[src/rtl/loader_pkg.sv]
// loader_pkg: shared state encoding, framing constants and field widths
// for program_loader and its word_packer helper.
package loader_pkg;

    // Frame-parsing states; CHECK is only reachable when the checksum
    // option (PROGRAM_LOADER_CHECKSUM_EN) is compiled in.
    typedef enum logic [2:0] {
        ST_SYNC   = 3'd0,
        ST_LEN_LO = 3'd1,
        ST_LEN_HI = 3'd2,
        ST_DATA   = 3'd3,
        ST_CHECK  = 3'd4,
        ST_DONE   = 3'd5,
        ST_ERROR  = 3'd6
    } loader_state_e;

    localparam logic [7:0] LOADER_SYNC_BYTE = 8'hA5;

    localparam int BYTE_W = 8;
    localparam int WORD_W = 32;
    localparam int LEN_W  = 16;
    localparam int IDX_W  = 2;

    // True for every state in which the loader still wants stream bytes.
    function automatic logic stateAcceptsBytes(input loader_state_e s);
        return (s != ST_DONE) && (s != ST_ERROR);
    endfunction

endpackage

[src/rtl/word_packer.sv]
// word_packer: collects stream bytes into 32-bit little-endian words.
// Holds the 2-bit byte index and a 24-bit partial-word shifter; the
// fourth byte of a word is combined directly with the shifter so the
// complete word is available in the same cycle it is accepted.
// With PROGRAM_LOADER_CHECKSUM_EN defined it also keeps the running XOR
// of every byte the top level marks for inclusion.
module word_packer
    import loader_pkg::*;
(
    input  logic              clk,
    input  logic              resetN,
    input  logic              clear_i,
    input  logic              shiftEn_i,
`ifdef PROGRAM_LOADER_CHECKSUM_EN
    input  logic              xorEn_i,
    output logic [BYTE_W-1:0] xorSum_o,
`endif
    input  logic [BYTE_W-1:0] dataByte_i,
    output logic              wordComplete_o,
    output logic [WORD_W-1:0] word_o
);

    logic [IDX_W-1:0]         byteIdx_q, byteIdx_d;
    logic [WORD_W-BYTE_W-1:0] shift_q,   shift_d;

    // Advance the byte index and shift new bytes in from the top (LSB first on the wire).
    always_comb begin
        byteIdx_d = byteIdx_q;
        shift_d   = shift_q;
        if (clear_i) begin
            byteIdx_d = '0;
            shift_d   = '0;
        end else if (shiftEn_i) begin
            byteIdx_d = byteIdx_q + IDX_W'(1);
            shift_d   = {dataByte_i, shift_q[WORD_W-BYTE_W-1:BYTE_W]};
        end
    end

    // Byte index and partial-word registers.
    always_ff @(posedge clk or negedge resetN) begin
        if (!resetN) begin
            byteIdx_q <= '0;
            shift_q   <= '0;
        end else begin
            byteIdx_q <= byteIdx_d;
            shift_q   <= shift_d;
        end
    end

    assign wordComplete_o = shiftEn_i && (byteIdx_q == '1);
    assign word_o         = {dataByte_i, shift_q};

`ifdef PROGRAM_LOADER_CHECKSUM_EN
    logic [BYTE_W-1:0] xor_q, xor_d;

    // Running XOR over length and data bytes, restarted while hunting for sync.
    always_comb begin
        xor_d = xor_q;
        if (clear_i) begin
            xor_d = '0;
        end else if (xorEn_i) begin
            xor_d = xor_q ^ dataByte_i;
        end
    end

    // Checksum accumulator register.
    always_ff @(posedge clk or negedge resetN) begin
        if (!resetN) begin
            xor_q <= '0;
        end else begin
            xor_q <= xor_d;
        end
    end

    assign xorSum_o = xor_q;
`endif

endmodule

[src/rtl/program_loader.sv]
// program_loader: boot-time instruction-memory writer.
// Parses a framed byte stream (A5, LEN_LO, LEN_HI, LEN*4 data bytes, LSB
// first) arriving over valid/ready, writes each completed word into the
// instruction memory, and holds the CPU in reset until the frame is in.
// Optional feature macro: PROGRAM_LOADER_CHECKSUM_EN adds a trailing XOR
// checksum byte that must match before the CPU is released.
module program_loader
    import loader_pkg::*;
#(
    parameter int DEPTH = 64,
    parameter int AW    = 6
) (
    input  logic          clk,
    input  logic          resetN,
    input  logic [7:0]    inData,
    input  logic          inValid,
    output logic          inReady,
    input  logic          reload,
    output logic          imemWe,
    output logic [AW-1:0] imemAddr,
    output logic [31:0]   imemData,
    output logic          cpuReset,
    output logic          done,
    output logic          error,
    output logic [AW:0]   wordCount
);

`ifdef PROGRAM_LOADER_CHECKSUM_EN
    localparam loader_state_e ST_AFTER_DATA = ST_CHECK;
`else
    localparam loader_state_e ST_AFTER_DATA = ST_DONE;
`endif
    localparam logic [LEN_W-1:0] DEPTH_LEN = LEN_W'(DEPTH);

    loader_state_e     state_q, state_d;
    logic [BYTE_W-1:0] lenLo_q, lenLo_d;
    logic [LEN_W-1:0]  len_q, len_d;
    logic [AW:0]       wordCount_q, wordCount_d;
    logic              inReady_q, inReady_d;
    logic              imemWe_q, imemWe_d;
    logic [AW-1:0]     imemAddr_q, imemAddr_d;
    logic [WORD_W-1:0] imemData_q, imemData_d;
    logic              cpuReset_q, cpuReset_d;
    logic              done_q, done_d;
    logic              error_q, error_d;

    logic              accept;
    logic [LEN_W-1:0]  lenFull;
    logic              packClear;
    logic              packShift;
    logic              wordComplete;
    logic [WORD_W-1:0] packedWord;
`ifdef PROGRAM_LOADER_CHECKSUM_EN
    logic              packXor;
    logic [BYTE_W-1:0] xorSum;
`endif

    // A byte moves only when we advertised ready on the previous edge.
    assign accept  = inValid && inReady_q;
    assign lenFull = {inData, lenLo_q};

    word_packer u_packer (
        .clk            (clk),
        .resetN         (resetN),
        .clear_i        (packClear),
        .shiftEn_i      (packShift),
`ifdef PROGRAM_LOADER_CHECKSUM_EN
        .xorEn_i        (packXor),
        .xorSum_o       (xorSum),
`endif
        .dataByte_i     (inData),
        .wordComplete_o (wordComplete),
        .word_o         (packedWord)
    );

    // Frame-parsing FSM next state together with the registered-output values it implies.
    always_comb begin
        state_d     = state_q;
        lenLo_d     = lenLo_q;
        len_d       = len_q;
        wordCount_d = wordCount_q;
        imemWe_d    = 1'b0;
        imemAddr_d  = imemAddr_q;
        imemData_d  = imemData_q;
        packClear   = 1'b0;
        packShift   = 1'b0;
`ifdef PROGRAM_LOADER_CHECKSUM_EN
        packXor     = 1'b0;
`endif

        case (state_q)
            ST_SYNC: begin
                packClear = 1'b1;
                if (accept && (inData == LOADER_SYNC_BYTE)) begin
                    state_d = ST_LEN_LO;
                end
            end

            ST_LEN_LO: begin
                if (accept) begin
`ifdef PROGRAM_LOADER_CHECKSUM_EN
                    packXor = 1'b1;
`endif
                    lenLo_d = inData;
                    state_d = ST_LEN_HI;
                end
            end

            ST_LEN_HI: begin
                if (accept) begin
`ifdef PROGRAM_LOADER_CHECKSUM_EN
                    packXor = 1'b1;
`endif
                    len_d = lenFull;
                    if (lenFull > DEPTH_LEN) begin
                        state_d = ST_ERROR;
                    end else if (lenFull == '0) begin
                        state_d = ST_AFTER_DATA;
                    end else begin
                        state_d = ST_DATA;
                    end
                end
            end

            ST_DATA: begin
                if (accept) begin
                    packShift = 1'b1;
`ifdef PROGRAM_LOADER_CHECKSUM_EN
                    packXor   = 1'b1;
`endif
                    if (wordComplete) begin
                        imemWe_d    = 1'b1;
                        imemAddr_d  = wordCount_q[AW-1:0];
                        imemData_d  = packedWord;
                        wordCount_d = wordCount_q + (AW+1)'(1);
                        if (LEN_W'(wordCount_d) == len_q) begin
                            state_d = ST_AFTER_DATA;
                        end
                    end
                end
            end

`ifdef PROGRAM_LOADER_CHECKSUM_EN
            ST_CHECK: begin
                if (accept) begin
                    state_d = (inData == xorSum) ? ST_DONE : ST_ERROR;
                end
            end
`endif

            ST_DONE, ST_ERROR: begin
                if (reload) begin
                    state_d     = ST_SYNC;
                    wordCount_d = '0;
                end
            end

            default: begin
                state_d = ST_SYNC;
            end
        endcase

        inReady_d  = stateAcceptsBytes(state_d);
        cpuReset_d = (state_d != ST_DONE);
        done_d     = (state_d == ST_DONE);
        error_d    = (state_d == ST_ERROR);
    end

    // State, counters and registered outputs; reset idles the port and holds the CPU in reset.
    always_ff @(posedge clk or negedge resetN) begin
        if (!resetN) begin
            state_q     <= ST_SYNC;
            lenLo_q     <= '0;
            len_q       <= '0;
            wordCount_q <= '0;
            inReady_q   <= 1'b0;
            imemWe_q    <= 1'b0;
            imemAddr_q  <= '0;
            imemData_q  <= '0;
            cpuReset_q  <= 1'b1;
            done_q      <= 1'b0;
            error_q     <= 1'b0;
        end else begin
            state_q     <= state_d;
            lenLo_q     <= lenLo_d;
            len_q       <= len_d;
            wordCount_q <= wordCount_d;
            inReady_q   <= inReady_d;
            imemWe_q    <= imemWe_d;
            imemAddr_q  <= imemAddr_d;
            imemData_q  <= imemData_d;
            cpuReset_q  <= cpuReset_d;
            done_q      <= done_d;
            error_q     <= error_d;
        end
    end

    assign inReady   = inReady_q;
    assign imemWe    = imemWe_q;
    assign imemAddr  = imemAddr_q;
    assign imemData  = imemData_q;
    assign cpuReset  = cpuReset_q;
    assign done      = done_q;
    assign error     = error_q;
    assign wordCount = wordCount_q;

endmodule

[config.mk]
export PLATFORM = asap7
export DESIGN_NAME = program_loader
export DESIGN_NICKNAME = d
export VERILOG_FILES = /design/src/rtl/loader_pkg.sv /design/src/rtl/word_packer.sv /design/src/rtl/program_loader.sv
export SDC_FILE = /design/constraint.sdc
export NUM_CORES = 1
export LEC_CHECK = 0
export ABC_CLOCK_PERIOD_IN_PS = 1046
export BUFFER_PORTS_ARGS = -buffer_cell BUFx4_ASAP7_75t_R
export CELL_PAD_IN_SITES_DETAIL_PLACEMENT = 0
export CELL_PAD_IN_SITES_GLOBAL_PLACEMENT = 1
export CORE_MARGIN = 3
export CORE_UTILIZATION = 36
export CORNER = TC
export DETAILED_ROUTE_END_ITERATION = 8
export PLACE_DENSITY_LB_ADDON = 0.1
export SYNTH_ARGS = -nofsm -noshare
export SYNTH_HDL_FRONTEND = slang
export SYNTH_HIERARCHICAL = 1
export SYNTH_MINIMUM_KEEP_SIZE = 0
export SYNTH_SLANG_ARGS = --single-unit
export TNS_END_PERCENT = 30
[constraint.sdc]
# times in ps, capacitances in fF
create_clock -name clk -period 1046 [get_ports clk]
set_input_delay 0 -clock clk [delete_from_list [all_inputs] [get_ports clk]]
set_output_delay 0 -clock clk [all_outputs]
set_load 5 [all_outputs]
==> metrics.md, run 1 <==
| Metric | Value |
|---|---|
| Class of the worst hold path | in -> async |
| Initial Utilization | 36.9% |
| Vias in the first global route | 4365 |
| Area of the multi-input gates | 27.6 um^2 |
| Fin crit share | 49.7% |
| Port bufs | 61 |
| Final Power | 0.244 mW |
| Max Slew Vio Count | 0 |
| Final HPWL from detailed placement | 1100 um |
| Ys async rst share | 100% |
| Cell Rows | 52 |
| Measured slew at the worst slew-check pin | 218 ps |
| Nets | 665 |
| Critical path type | reg -> reg |
| Synth unique cells | 39 |
| Crit path largest cell delay | 82 ps |
| Syn Inst Count | 493 |
| Overflow after GRT | 0 |
| Pin count of the biggest net entering global routing | 69 |
| CTS Buffer Depth | 2 |
| Crit path buffers/inverters | 4 |
| Critical Path Stages | 9 |
| Via Count | 4790 |
| First-pass GRT wire length | 2420 um |
| Pwr dens | 2770 mW/mm^2 |
| Syn Area/Cell | 0.150 um^2 |
| Util after Layout | 43.8% |
| Mapped cell area | 74.2 um^2 |
| Critical-path maximum fanout | 41 |
| Synth Warn # | 33 |
| Critical path's top delay family | buffers and inverters |
| CP required | 1096 ps |
| VDD IR-drop max | 0.898 mV |
| Post CTS Setup Buffer Count | 0 |
| Final setup vio count | 0 |
| FF+latch area | 39.0 um^2 |
| Status | finished, final reports clean |
| Fillers | 1022 |
| Die W | 20.4 um |
| Slew Limit Headroom | 31.9% |
| Layout area overhead | 18.5% |
| CTS sink cnt | 103 |
| CP max stage cell | DFFASRHQNx1 |
| Pre-antenna DRT Iters | 4 |
| Cts bufs inserted | 9 |
| Reg2reg path depth | 9 |
| CTS tree | done |
| Finished Cell Area | 87.9 um^2 |
| Main synth FF type | DFFASRHQNx1 |
| Post-Route WL | 1560 um |
| Most frequent cells in the layout | 103 x DFFASRHQNx1, 103 x TIEHIx1, 84 x INVx1, 70 x BUFx4, 45 x NAND2x1 |
| RSZ-0062 raised after global routing | no |
| Max_cap viols | 0 |
| Post-route ant nets | 0 |
| Tmin final | 520 ps |
| DIE AREA | 414 um^2 |
| Final hold violations | 0 |
| Critical Path End Type | flip-flop |
| Drt wl/cell | 2.05 um |
| Ports | 62 |
| Core ar. | 201 um^2 |
| Iter 0 DRT Violations | 127 |
| Remaining DRCs | 0 |
| Post-Place Cell Area | 84.5 um^2 |
| Fmax | 1920 MHz |
| #FFs+latches synth | 103 |
| Htree depth | 3 |
| Chip height | 20.4 um |
| Fraction of layout cells with a size suffix above 1 | 27.5% |
| CP startpoint kind | flip-flop |
| Critical path, cell by cell | INVx1 > AND5x2 > INVx11 > NOR3x2 > NAND2x1 > BUFx3 > INVx1 > NAND2x1 > OA21x2 |
| Ant diodes | 0 |
| Clk_skew | 4.78 ps |
| Post-DR vias/cell | 6.29 |
| Root Driver | BUFx4 |
| WP data arrival | 570 ps |
| Final GP Congestion | 0.520 |
| Clk slew on worst S/H paths | 30 ps |
| GRT Util Overall | 4.60% |
| TNS Setup | 0 ps |
| Clock latency on the worst-skew pair | 66 ps |
| Leakage | 66.4 nW |
| Sequential-to-total area share from yosys stat | 52.7% |
## through the flow
stage / setup slack (ps) / hold slack, ps / instances
6_report: 526 / 2.13 / 762
2_1_floorplan: 583 / -26.7 / 594
4_1_cts: 537 / 0.109 / 759
3_3_place_gp: 551 / 24.3 / 725
3_5_place_dp: 542 / 25.1 / 725
5_1_grt: 505 / 1.45 / 762
## power breakdown
group,internal [mW],switching (mW),leakage (nW)
registers,0.0936,0.0151,16.0
logic,0.0329,0.0342,48.2
clock network,0.0301,0.0375,2.26
## metal layers
| layer | part of all wire (%) | wire length [um] | vias to the layer above | track usage (%) |
|---|---|---|---|---|
| M2 | 43 | 667 | 2735 | 10.8 |
| M7 | 0 | 0 | - | 0 |
| M1 | - | - | 1810 | - |
| M5 | 2.6 | 41 | 0 | 1.26 |
| M3 | 45 | 702 | 202 | 8.43 |
| M4 | 9.7 | 152 | 43 | 2.10 |
| M6 | 0 | 0 | 0 | 0 |
## final timing paths
check	start	to	slack, ps
setup / recovery	state_q[0]$_DFF_PN0_	imemAddr[4]$_DFFE_PN0P_	526
hold / removal	resetN	u_packer/shift_q[22]$_DFFE_PN0P_	2
setup reg to reg	state_q[0]$_DFF_PN0_	imemAddr[4]$_DFFE_PN0P_	526
hold reg to reg	len_q[4]$_DFFE_PN0P_	len_q[4]$_DFFE_PN0P_	58
max in group asynchronous	resetN	cpuReset$_DFF_PN1_	961
min in group clk	inData[6]	len_q[14]$_DFFE_PN0P_	5
## flip-flops by register name, indices dropped and copies added, names as in the netlist
register / count
imemWe: 1
len_q: 16
imemAddr: 6
state_q: 3
u_packer/shift_q: 24
lenLo_q: 8
inReady: 1
done: 1
wordCount: 7
error: 1
cpuReset: 1
imemData: 32
u_packer/byteIdx_q: 2
## cells in the mapped netlist (10+ instances only)
library cell | instances | area, um^2
NAND2x1 | 45 | 3.94
AND3x1 | 37 | 3.24
INVx1 | 84 | 3.67
XNOR2x2 | 12 | 1.92
BUFx2 | 27 | 1.97
NOR2x1 | 13 | 1.14
OA211x2 | 25 | 2.92
AND2x2 | 12 | 1.05
OA21x2 | 18 | 1.84
AO21x1 | 43 | 3.76
AOI21x1 | 10 | 1.17
DFFASRHQNx1 | 103 | 39.0
## cell families (layout without fill, tap and decap cells)
kind of cell	Yosys count	in the layout	synth area share, %
compound gates	109	109	15.4
xor+xnor	16	16	3.50
buf+inv	123	187	10.1
flops	103	103	52.7
other cells	2	103	0.118
simple gates	140	140	18.3
## worst register-to-register path, stage delays in order, from the launching register on
cell	delay (ps)
DFFASRHQNx1	82
INVx1	32
AND5x2	51
INVx11	19
NOR3x2	60
NAND2x1	47
BUFx3	60
INVx1	89
NAND2x1	37
OA21x2	27
## cell type report
type / count / share of cell area [%]
clock buffers: 15 / 1.96
clock inverters: 1 / 0.116
inverters: 86 / 4.46
multi-input cells: 265 / 31.3
flip-flops and latches: 103 / 44.4
well taps: 104 / 3.45
tie cells: 103 / 5.13
repair buffers: 85 / 9.12
## what timing repair did
item                                   CTS  global route
hold buffers                            18             3
resized for setup                        0             0
endpoints found under the hold margin   77             4
No activity file was read; power rests on OpenSTA's default activity.
==> inputs of run 2 (changes only) <==
--- a/config.mk
+++ b/config.mk
@@ -5,7 +5,7 @@
 export SDC_FILE = /design/constraint.sdc
 export NUM_CORES = 1
 export LEC_CHECK = 0
-export ABC_CLOCK_PERIOD_IN_PS = 1046
+export ABC_CLOCK_PERIOD_IN_PS = 520
 export BUFFER_PORTS_ARGS = -buffer_cell BUFx4_ASAP7_75t_R
 export CELL_PAD_IN_SITES_DETAIL_PLACEMENT = 0
 export CELL_PAD_IN_SITES_GLOBAL_PLACEMENT = 1
==> constraint.sdc (replaced) <==
# times in ps, capacitances in fF
create_clock -name clk -period 520 [get_ports clk]
set_input_delay 0 -clock clk [delete_from_list [all_inputs] [get_ports clk]]
set_output_delay 0 -clock clk [all_outputs]
set_load 5 [all_outputs]
==> run 2 against run 1 <==
Against the previous run:
- sequential power grew 100%
- clock power grew 74%
- design area grew 0.46%
- sequential cell count is the same
- fmax grew 17%
- critical path depth shrank 2
- largest power group unchanged
==> metrics.md, run 2 (synthesis gave the netlist of run 1 again) <==
| Metric | Value |
|---|---|
| Final GP Congestion | 0.539 (+3.6%) |
| Util after Layout | 44.0% (+0.20 points) |
| Leakage | 66.8 nW (+0.58%) |
| Clock latency on the worst-skew pair | 68 ps (+2 ps) |
| VDD IR-drop max | 1.53 mV (+70%) |
| Hold path startpoint | inData[4] |
| RSZ-0062 raised after global routing | no |
| Status | finished, final reports clean |
| First-pass GRT wire length | 2460 um (+1.9%) |
| Final setup vio count | 0 (unchanged) |
| Ports | 62 (unchanged) |
| Max Slew Vio Count | 0 (unchanged) |
| Pwr dens | 5380 mW/mm^2 (+94%) |
| Root Driver | BUFx4 |
| CTS Buffer Depth | 2 (unchanged) |
| Critical-path maximum fanout | 68 (+66%) |
| Crit Reg-Reg Endpoint | wordCount[2]$_DFFE_PN0P_ |
| Drt wl/cell | 2.07 um (+0.73%) |
| Cts bufs inserted | 9 (unchanged) |
| Port bufs | 61 (unchanged) |
| Worst reg2reg path startpoint | state_q[0]$_DFF_PN0_ |
| Hold slack | 4.94 ps (+2.80 ps) |
| Iter 0 DRT Violations | 153 (+20%) |
| Critical Path End Type | flip-flop |
| Tmin final | 445 ps (-75.8 ps) |
| CP startpoint kind | flip-flop |
| Critical path type | reg -> reg |
| TNS Setup | 0 ps (unchanged) |
| Final Power | 0.475 mW (+95%) |
| Final HPWL from detailed placement | 1090 um (-1.4%) |
| Fraction of layout cells with a size suffix above 1 | 28.5% (+0.98 points) |
| CP required | 567 ps (-529 ps) |
| Nets | 674 (+1.4%) |
| Initial Utilization | 36.9% (unchanged) |
| Fin crit share | 85.5% (+36 points) |
| CTS sink cnt | 103 (unchanged) |
| Chip height | 20.4 um (unchanged) |
| Clk_skew | 6.54 ps (+1.76 ps) |
| Most frequent cells in the layout | 103 x DFFASRHQNx1, 103 x TIEHIx1, 84 x INVx1, 70 x BUFx4, 45 x NAND2x1 |
| Core ar. | 201 um^2 (unchanged) |
| GRT Util Overall | 4.67% (+0.065 points) |
| Clk slew on worst S/H paths | 28 ps (-2 ps) |
| Cell Rows | 52 (unchanged) |
| Hold endpoint | lenLo_q[4]$_DFFE_PN0P_ |
| Max FFs per register | 32 (unchanged) |
| Int Pwr | 0.299 mW (+91%) |
| Htree depth | 3 (unchanged) |
| Measured slew at the worst slew-check pin | 196 ps (-21.9 ps) |
| WP data arrival | 492 ps (-78 ps) |
| DIE AREA | 414 um^2 (unchanged) |
| Post-route ant nets | 0 (unchanged) |
| Reg power frac | 46.1% (+1.5 points) |
| Clock network fraction of design power | 24.8% (-3.0 points) |
| Vias in the first global route | 4450 (+1.9%) |
| R2R Setup Slk | 75 ps (-450 ps) |
| Ant diodes | 0 (unchanged) |
| Post-DR vias/cell | 6.28 (-0.14%) |
| Pre-antenna DRT Iters | 3 (-1) |
| Min-Delay Path Depth | 4 |
| Post-Route WL | 1590 um (+1.9%) |
| Comb pwr share | 29.1% (+1.5 points) |
| Remaining DRCs | 0 (unchanged) |
| Final hold violations | 0 (unchanged) |
| Psw | 0.176 mW (+100%) |
| Net Sw Frac | 37.0% (+1.4 points) |
| Reg2reg path depth | 7 (-2) |
| Post CTS Setup Buffer Count | 0 (unchanged) |
| Slew Limit Headroom | 38.7% (+6.8 points) |
| CTS tree | done |
| Die W | 20.4 um (unchanged) |
| Max_cap viols | 0 (unchanged) |
| Layout area overhead | 19.1% |
| Cts hold-fix bufs | 25 (+7) |
| Pin count of the biggest net entering global routing | 79 (+14%) |
| Fmax | 2250 MHz (+17%) |
| Class of the worst hold path | in -> reg |
| Overflow after GRT | 0 (unchanged) |
| Via Count | 4840 (+1.0%) |
[run 2: critical path: stages, from the launching register on]
cell and delay, ps:
DFFASRHQNx1 84, INVx1 35, AND5x2 59, BUFx3 81, NAND2x1 26, BUFx3 52
OR4x1 52, OAI21x1 10
[run 2: per-layer routing]
metal	GRT usage (%)	wire, um	up-vias
M3	8.81	732	201
M4	2.05	151	36
M5	1.19	37	0
M2	10.8	672	2774
M1	-	-	1829
M7	0	0	-
M6	0	0	0
[run 2: cell type report]
type                            instances  area (um^2)
Timing Repair Buffer                   94         8.81
Fill cell                            1092          113
Tap cell                              104         3.03
Multi-Input combinational cell        265         27.6
Clock buffer                           13         1.21
Tie cell                              103         4.51
Inverter                               86         3.92
Sequential cell                       103         39.0
Clock inverter                          3        0.233
[run 2: worst max-delay path by stage]
stage	from	endpoint	slack [ps]	cells after the start
finish	state_q[0]$_DFF_PN0_	wordCount[2]$_DFFE_PN0P_	75	7
CTS	state_q[0]$_DFF_PN0_	wordCount[2]$_DFFE_PN0P_	78	7
global placement	state_q[0]$_DFF_PN0_	wordCount[2]$_DFFE_PN0P_	92	7
detailed placement	state_q[0]$_DFF_PN0_	wordCount[2]$_DFFE_PN0P_	79	7
floorplan	state_q[0]$_DFF_PN0_	done$_DFF_PN0_	57	12
global route	state_q[1]$_DFF_PN0_	wordCount[2]$_DFFE_PN0P_	61	7
[run 2: power groups by stage]
stage	Clock [mW]	Sequential (mW)	Combinational [mW]
6_report	0.118	0.219	0.138
5_1_grt	0.128	0.221	0.147
4_1_cts	0.120	0.219	0.139
3_5_place_dp	0	0.225	0.133
3_3_place_gp	0	0.224	0.132
2_1_floorplan	0	0.212	0.122
[run 2: metrics by stage]
| stage | worst slack, ps | cell area, um^2 | std cells |
|---|---|---|---|
| 6_report | 75.4 | 88.3 | 771 |
| 5_1_grt | 61.2 | 88.3 | 771 |
| 4_1_cts | 78.3 | 88.1 | 768 |
| 3_5_place_dp | 79.0 | 84.7 | 727 |
| 3_3_place_gp | 91.7 | 84.7 | 727 |
| 2_1_floorplan | 56.6 | 78.6 | 594 |
==> inputs of run 3 (changes only) <==
--- a/config.mk
+++ b/config.mk
@@ -7,13 +7,11 @@
 export LEC_CHECK = 0
 export ABC_CLOCK_PERIOD_IN_PS = 520
 export BUFFER_PORTS_ARGS = -buffer_cell BUFx4_ASAP7_75t_R
-export CELL_PAD_IN_SITES_DETAIL_PLACEMENT = 0
-export CELL_PAD_IN_SITES_GLOBAL_PLACEMENT = 1
 export CORE_MARGIN = 3
-export CORE_UTILIZATION = 36
+export CORE_UTILIZATION = 47
 export CORNER = TC
 export DETAILED_ROUTE_END_ITERATION = 8
-export PLACE_DENSITY_LB_ADDON = 0.1
+export PLACE_DENSITY = 0.68
 export SYNTH_ARGS = -nofsm -noshare
 export SYNTH_HDL_FRONTEND = slang
 export SYNTH_HIERARCHICAL = 1
==> run 3 against run 2 <==
Against the previous run:
- fmax decreased by 0.69%
- utilization increased by 14 points
- global-route usage increased by 0.57 points
- die area decreased by 17%
- critical path depth unchanged
- wire length decreased by 7.8%
- hold slack got worse by 0.39 ps
- critical path type unchanged
- largest cell class unchanged
==> metrics.md, run 3 (synthesis gave the netlist of run 1 again) <==
| Metric | Value |
|---|---|
| Fin worst setup slack | 72.3 ps (-3.09 ps) |
| Cts hold-fix bufs | 27 (+8.0%) |
| Pwr dens | 5620 mW/mm^2 (+4.5%) |
| Post CTS Setup Buffer Count | 0 (unchanged) |
| GRT Util Overall | 5.24% (+0.57 points) |
| Vias in the first global route | 4429 (-0.47%) |
| Cts bufs inserted | 9 (unchanged) |
| Critical Path End Type | flip-flop |
| Max Slew Vio Count | 0 (unchanged) |
| Crit path buffers/inverters | 3 (unchanged) |
| Fin crit share | 86.1% (+0.60 points) |
| Critical path's top delay family | buffers and inverters |
| Max_cap viols | 0 (unchanged) |
| Slew Limit Headroom | 43.8% (+5.1 points) |
| CP required | 567 ps (about the same) |
| Ports | 62 (unchanged) |
| Layout area overhead | 19.6% |
| Iter 0 DRT Violations | 118 (-23%) |
| Post-Route WL | 1470 um (-7.8%) |
| Ant diodes | 0 (unchanged) |
| CP max stage cell | DFFASRHQNx1 |
| Root Driver | BUFx4 |
| Class of the worst hold path | in -> reg |
| Final setup vio count | 0 (unchanged) |
| Fillers | 822 (-25%) |
| Final hold violations | 0 (unchanged) |
| CP startpoint kind | flip-flop |
| Crit path largest cell delay | 84 ps (about the same) |
| Via Count | 4883 (+0.89%) |
| Nets | 676 (+0.30%) |
| Drt wl/cell | 1.94 um (-6.3%) |
| Clk_skew | 4.72 ps (-1.83 ps) |
| RSZ-0062 raised after global routing | no |
| Most frequent cells in the layout | 103 x DFFASRHQNx1, 103 x TIEHIx1, 84 x INVx1, 70 x BUFx4, 45 x NAND2x1 |
| Chip height | 18.6 um (-8.8%) |
| Port bufs | 61 (unchanged) |
| Clk slew on worst S/H paths | 30 ps (+2 ps) |
| Final GP Congestion | 0.535 (-0.63%) |
| Tmin final | 448 ps (+3.09 ps) |
| WP data arrival | 495 ps (+3 ps) |
| Status | finished, final reports clean |
| TNS Setup | 0 ps (unchanged) |
| CTS sink cnt | 103 (unchanged) |
| Die W | 18.6 um (-8.8%) |
| Overflow after GRT | 0 (unchanged) |
| Critical path, cell by cell | INVx1 > AND5x2 > BUFx3 > NAND2x1 > BUFx3 > OR4x1 > OAI21x1 |
| First-pass GRT wire length | 2340 um (-5.1%) |
| CTS Buffer Depth | 2 (unchanged) |
| Clock latency on the worst-skew pair | 67 ps (about the same) |
| Final Power | 0.498 mW (+5.0%) |
| Critical-path maximum fanout | 68 (unchanged) |
| Remaining DRCs | 0 (unchanged) |
| Placement Setup Slack | 80.7 ps (+1.68 ps) |
| VDD IR-drop max | 1.94 mV (+27%) |
| Measured slew at the worst slew-check pin | 180 ps (-16.3 ps) |
| Leakage | 67.7 nW (+1.4%) |
| Initial Utilization | 48.7% (+12 points) |
| Cell Rows | 45 (-13%) |
| Post-DR vias/cell | 6.43 (+2.5%) |
| CP most frequent cell | BUFx3 |
| Fmax | 2230 MHz (-0.69%) |
| Final HPWL from detailed placement | 1040 um (-4.4%) |
| Fraction of layout cells with a size suffix above 1 | 28.7% (+0.21 points) |
| Critical path type | reg -> reg |
| Max FFs per register | 32 (unchanged) |
| Post-route ant nets | 0 (unchanged) |
| DIE AREA | 344 um^2 (-17%) |
| Htree depth | 3 (unchanged) |
| Core ar. | 152 um^2 (-24%) |
| Pin count of the biggest net entering global routing | 69 (-13%) |
| Pre-antenna DRT Iters | 4 (+1) |
| CTS tree | done |
[run 3: cell count changes in the layout (fill, tap and decap cells not counted)]
cell,before,now
INVx6,0,1
CKINVDCx5p33,0,1
BUFx2,31,29
INVx3,2,0
BUFx10,0,1
BUFx8,1,3
INVx5,0,1
[run 3: final timing paths]
path                                         startpoint                       end  slack [ps]  cells past startpoint
worst max-delay path               state_q[1]$_DFF_PN0_  wordCount[2]$_DFFE_PN0P_          72                      7
worst min-delay path                          inData[0]      len_q[8]$_DFFE_PN0P_           5                      4
worst max register to register     state_q[1]$_DFF_PN0_  wordCount[2]$_DFFE_PN0P_          72                      7
worst min register to register  imemAddr[0]$_DFFE_PN0P_   imemAddr[0]$_DFFE_PN0P_          58                      1
max in group asynchronous                        resetN        cpuReset$_DFF_PN1_         446                      5
min in group asynchronous                        resetN   imemData[7]$_DFFE_PN0P_           8                      5
[run 3: cell type report]
type                       count  area (um^2)  area share (%)
clock buffer                  12         1.47            1.66
clock inverter                 4        0.627           0.707
inverter                      86         3.92            4.42
multi-input combinational    265         27.6            31.1
sequential                   103         39.0            44.0
tap                           90         2.62            2.96
tie                          103         4.51            5.08
timing repair buffer          96         8.95            10.1
[run 3: power breakdown]
| part | leakage, nW | switching (mW) | total (mW) | internal [mW] |
|---|---|---|---|---|
| clock network | 2.38 | 0.0807 | 0.138 | 0.0572 |
| logic | 49.4 | 0.0696 | 0.142 | 0.0719 |
| registers | 16.0 | 0.0307 | 0.219 | 0.188 |
| total | 67.7 | 0.181 | 0.498 | 0.317 |
[run 3: layer usage]
layer / wire (um) / global-route usage [%] / up-vias
M1: - / - / 1834
M2: 558 / 11.8 / 2718
M3: 676 / 9.59 / 289
M4: 192 / 2.68 / 42
M5: 41 / 1.60 / 0
M6: 0 / 0 / 0
M7: 0 / 0 / -
[run 3: stage by stage]
stage          hold WS (ps)  utilization, %  cells  instance area, um^2
2_1_floorplan         -26.7               -    594                 78.6
3_3_place_gp           33.3            55.4    713                 84.3
3_5_place_dp           34.1            55.4    713                 84.3
4_1_cts               0.107            58.1    756                 88.5
5_1_grt               0.308            58.3    759                 88.7
6_report               4.54            58.3    759                 88.7
[run 3: worst min-delay path: cells and delay by family]
family | cells | cell delay, ps
AO/OA/AOI/OAI | 1 | 23
buffers and inverters | 3 | 66
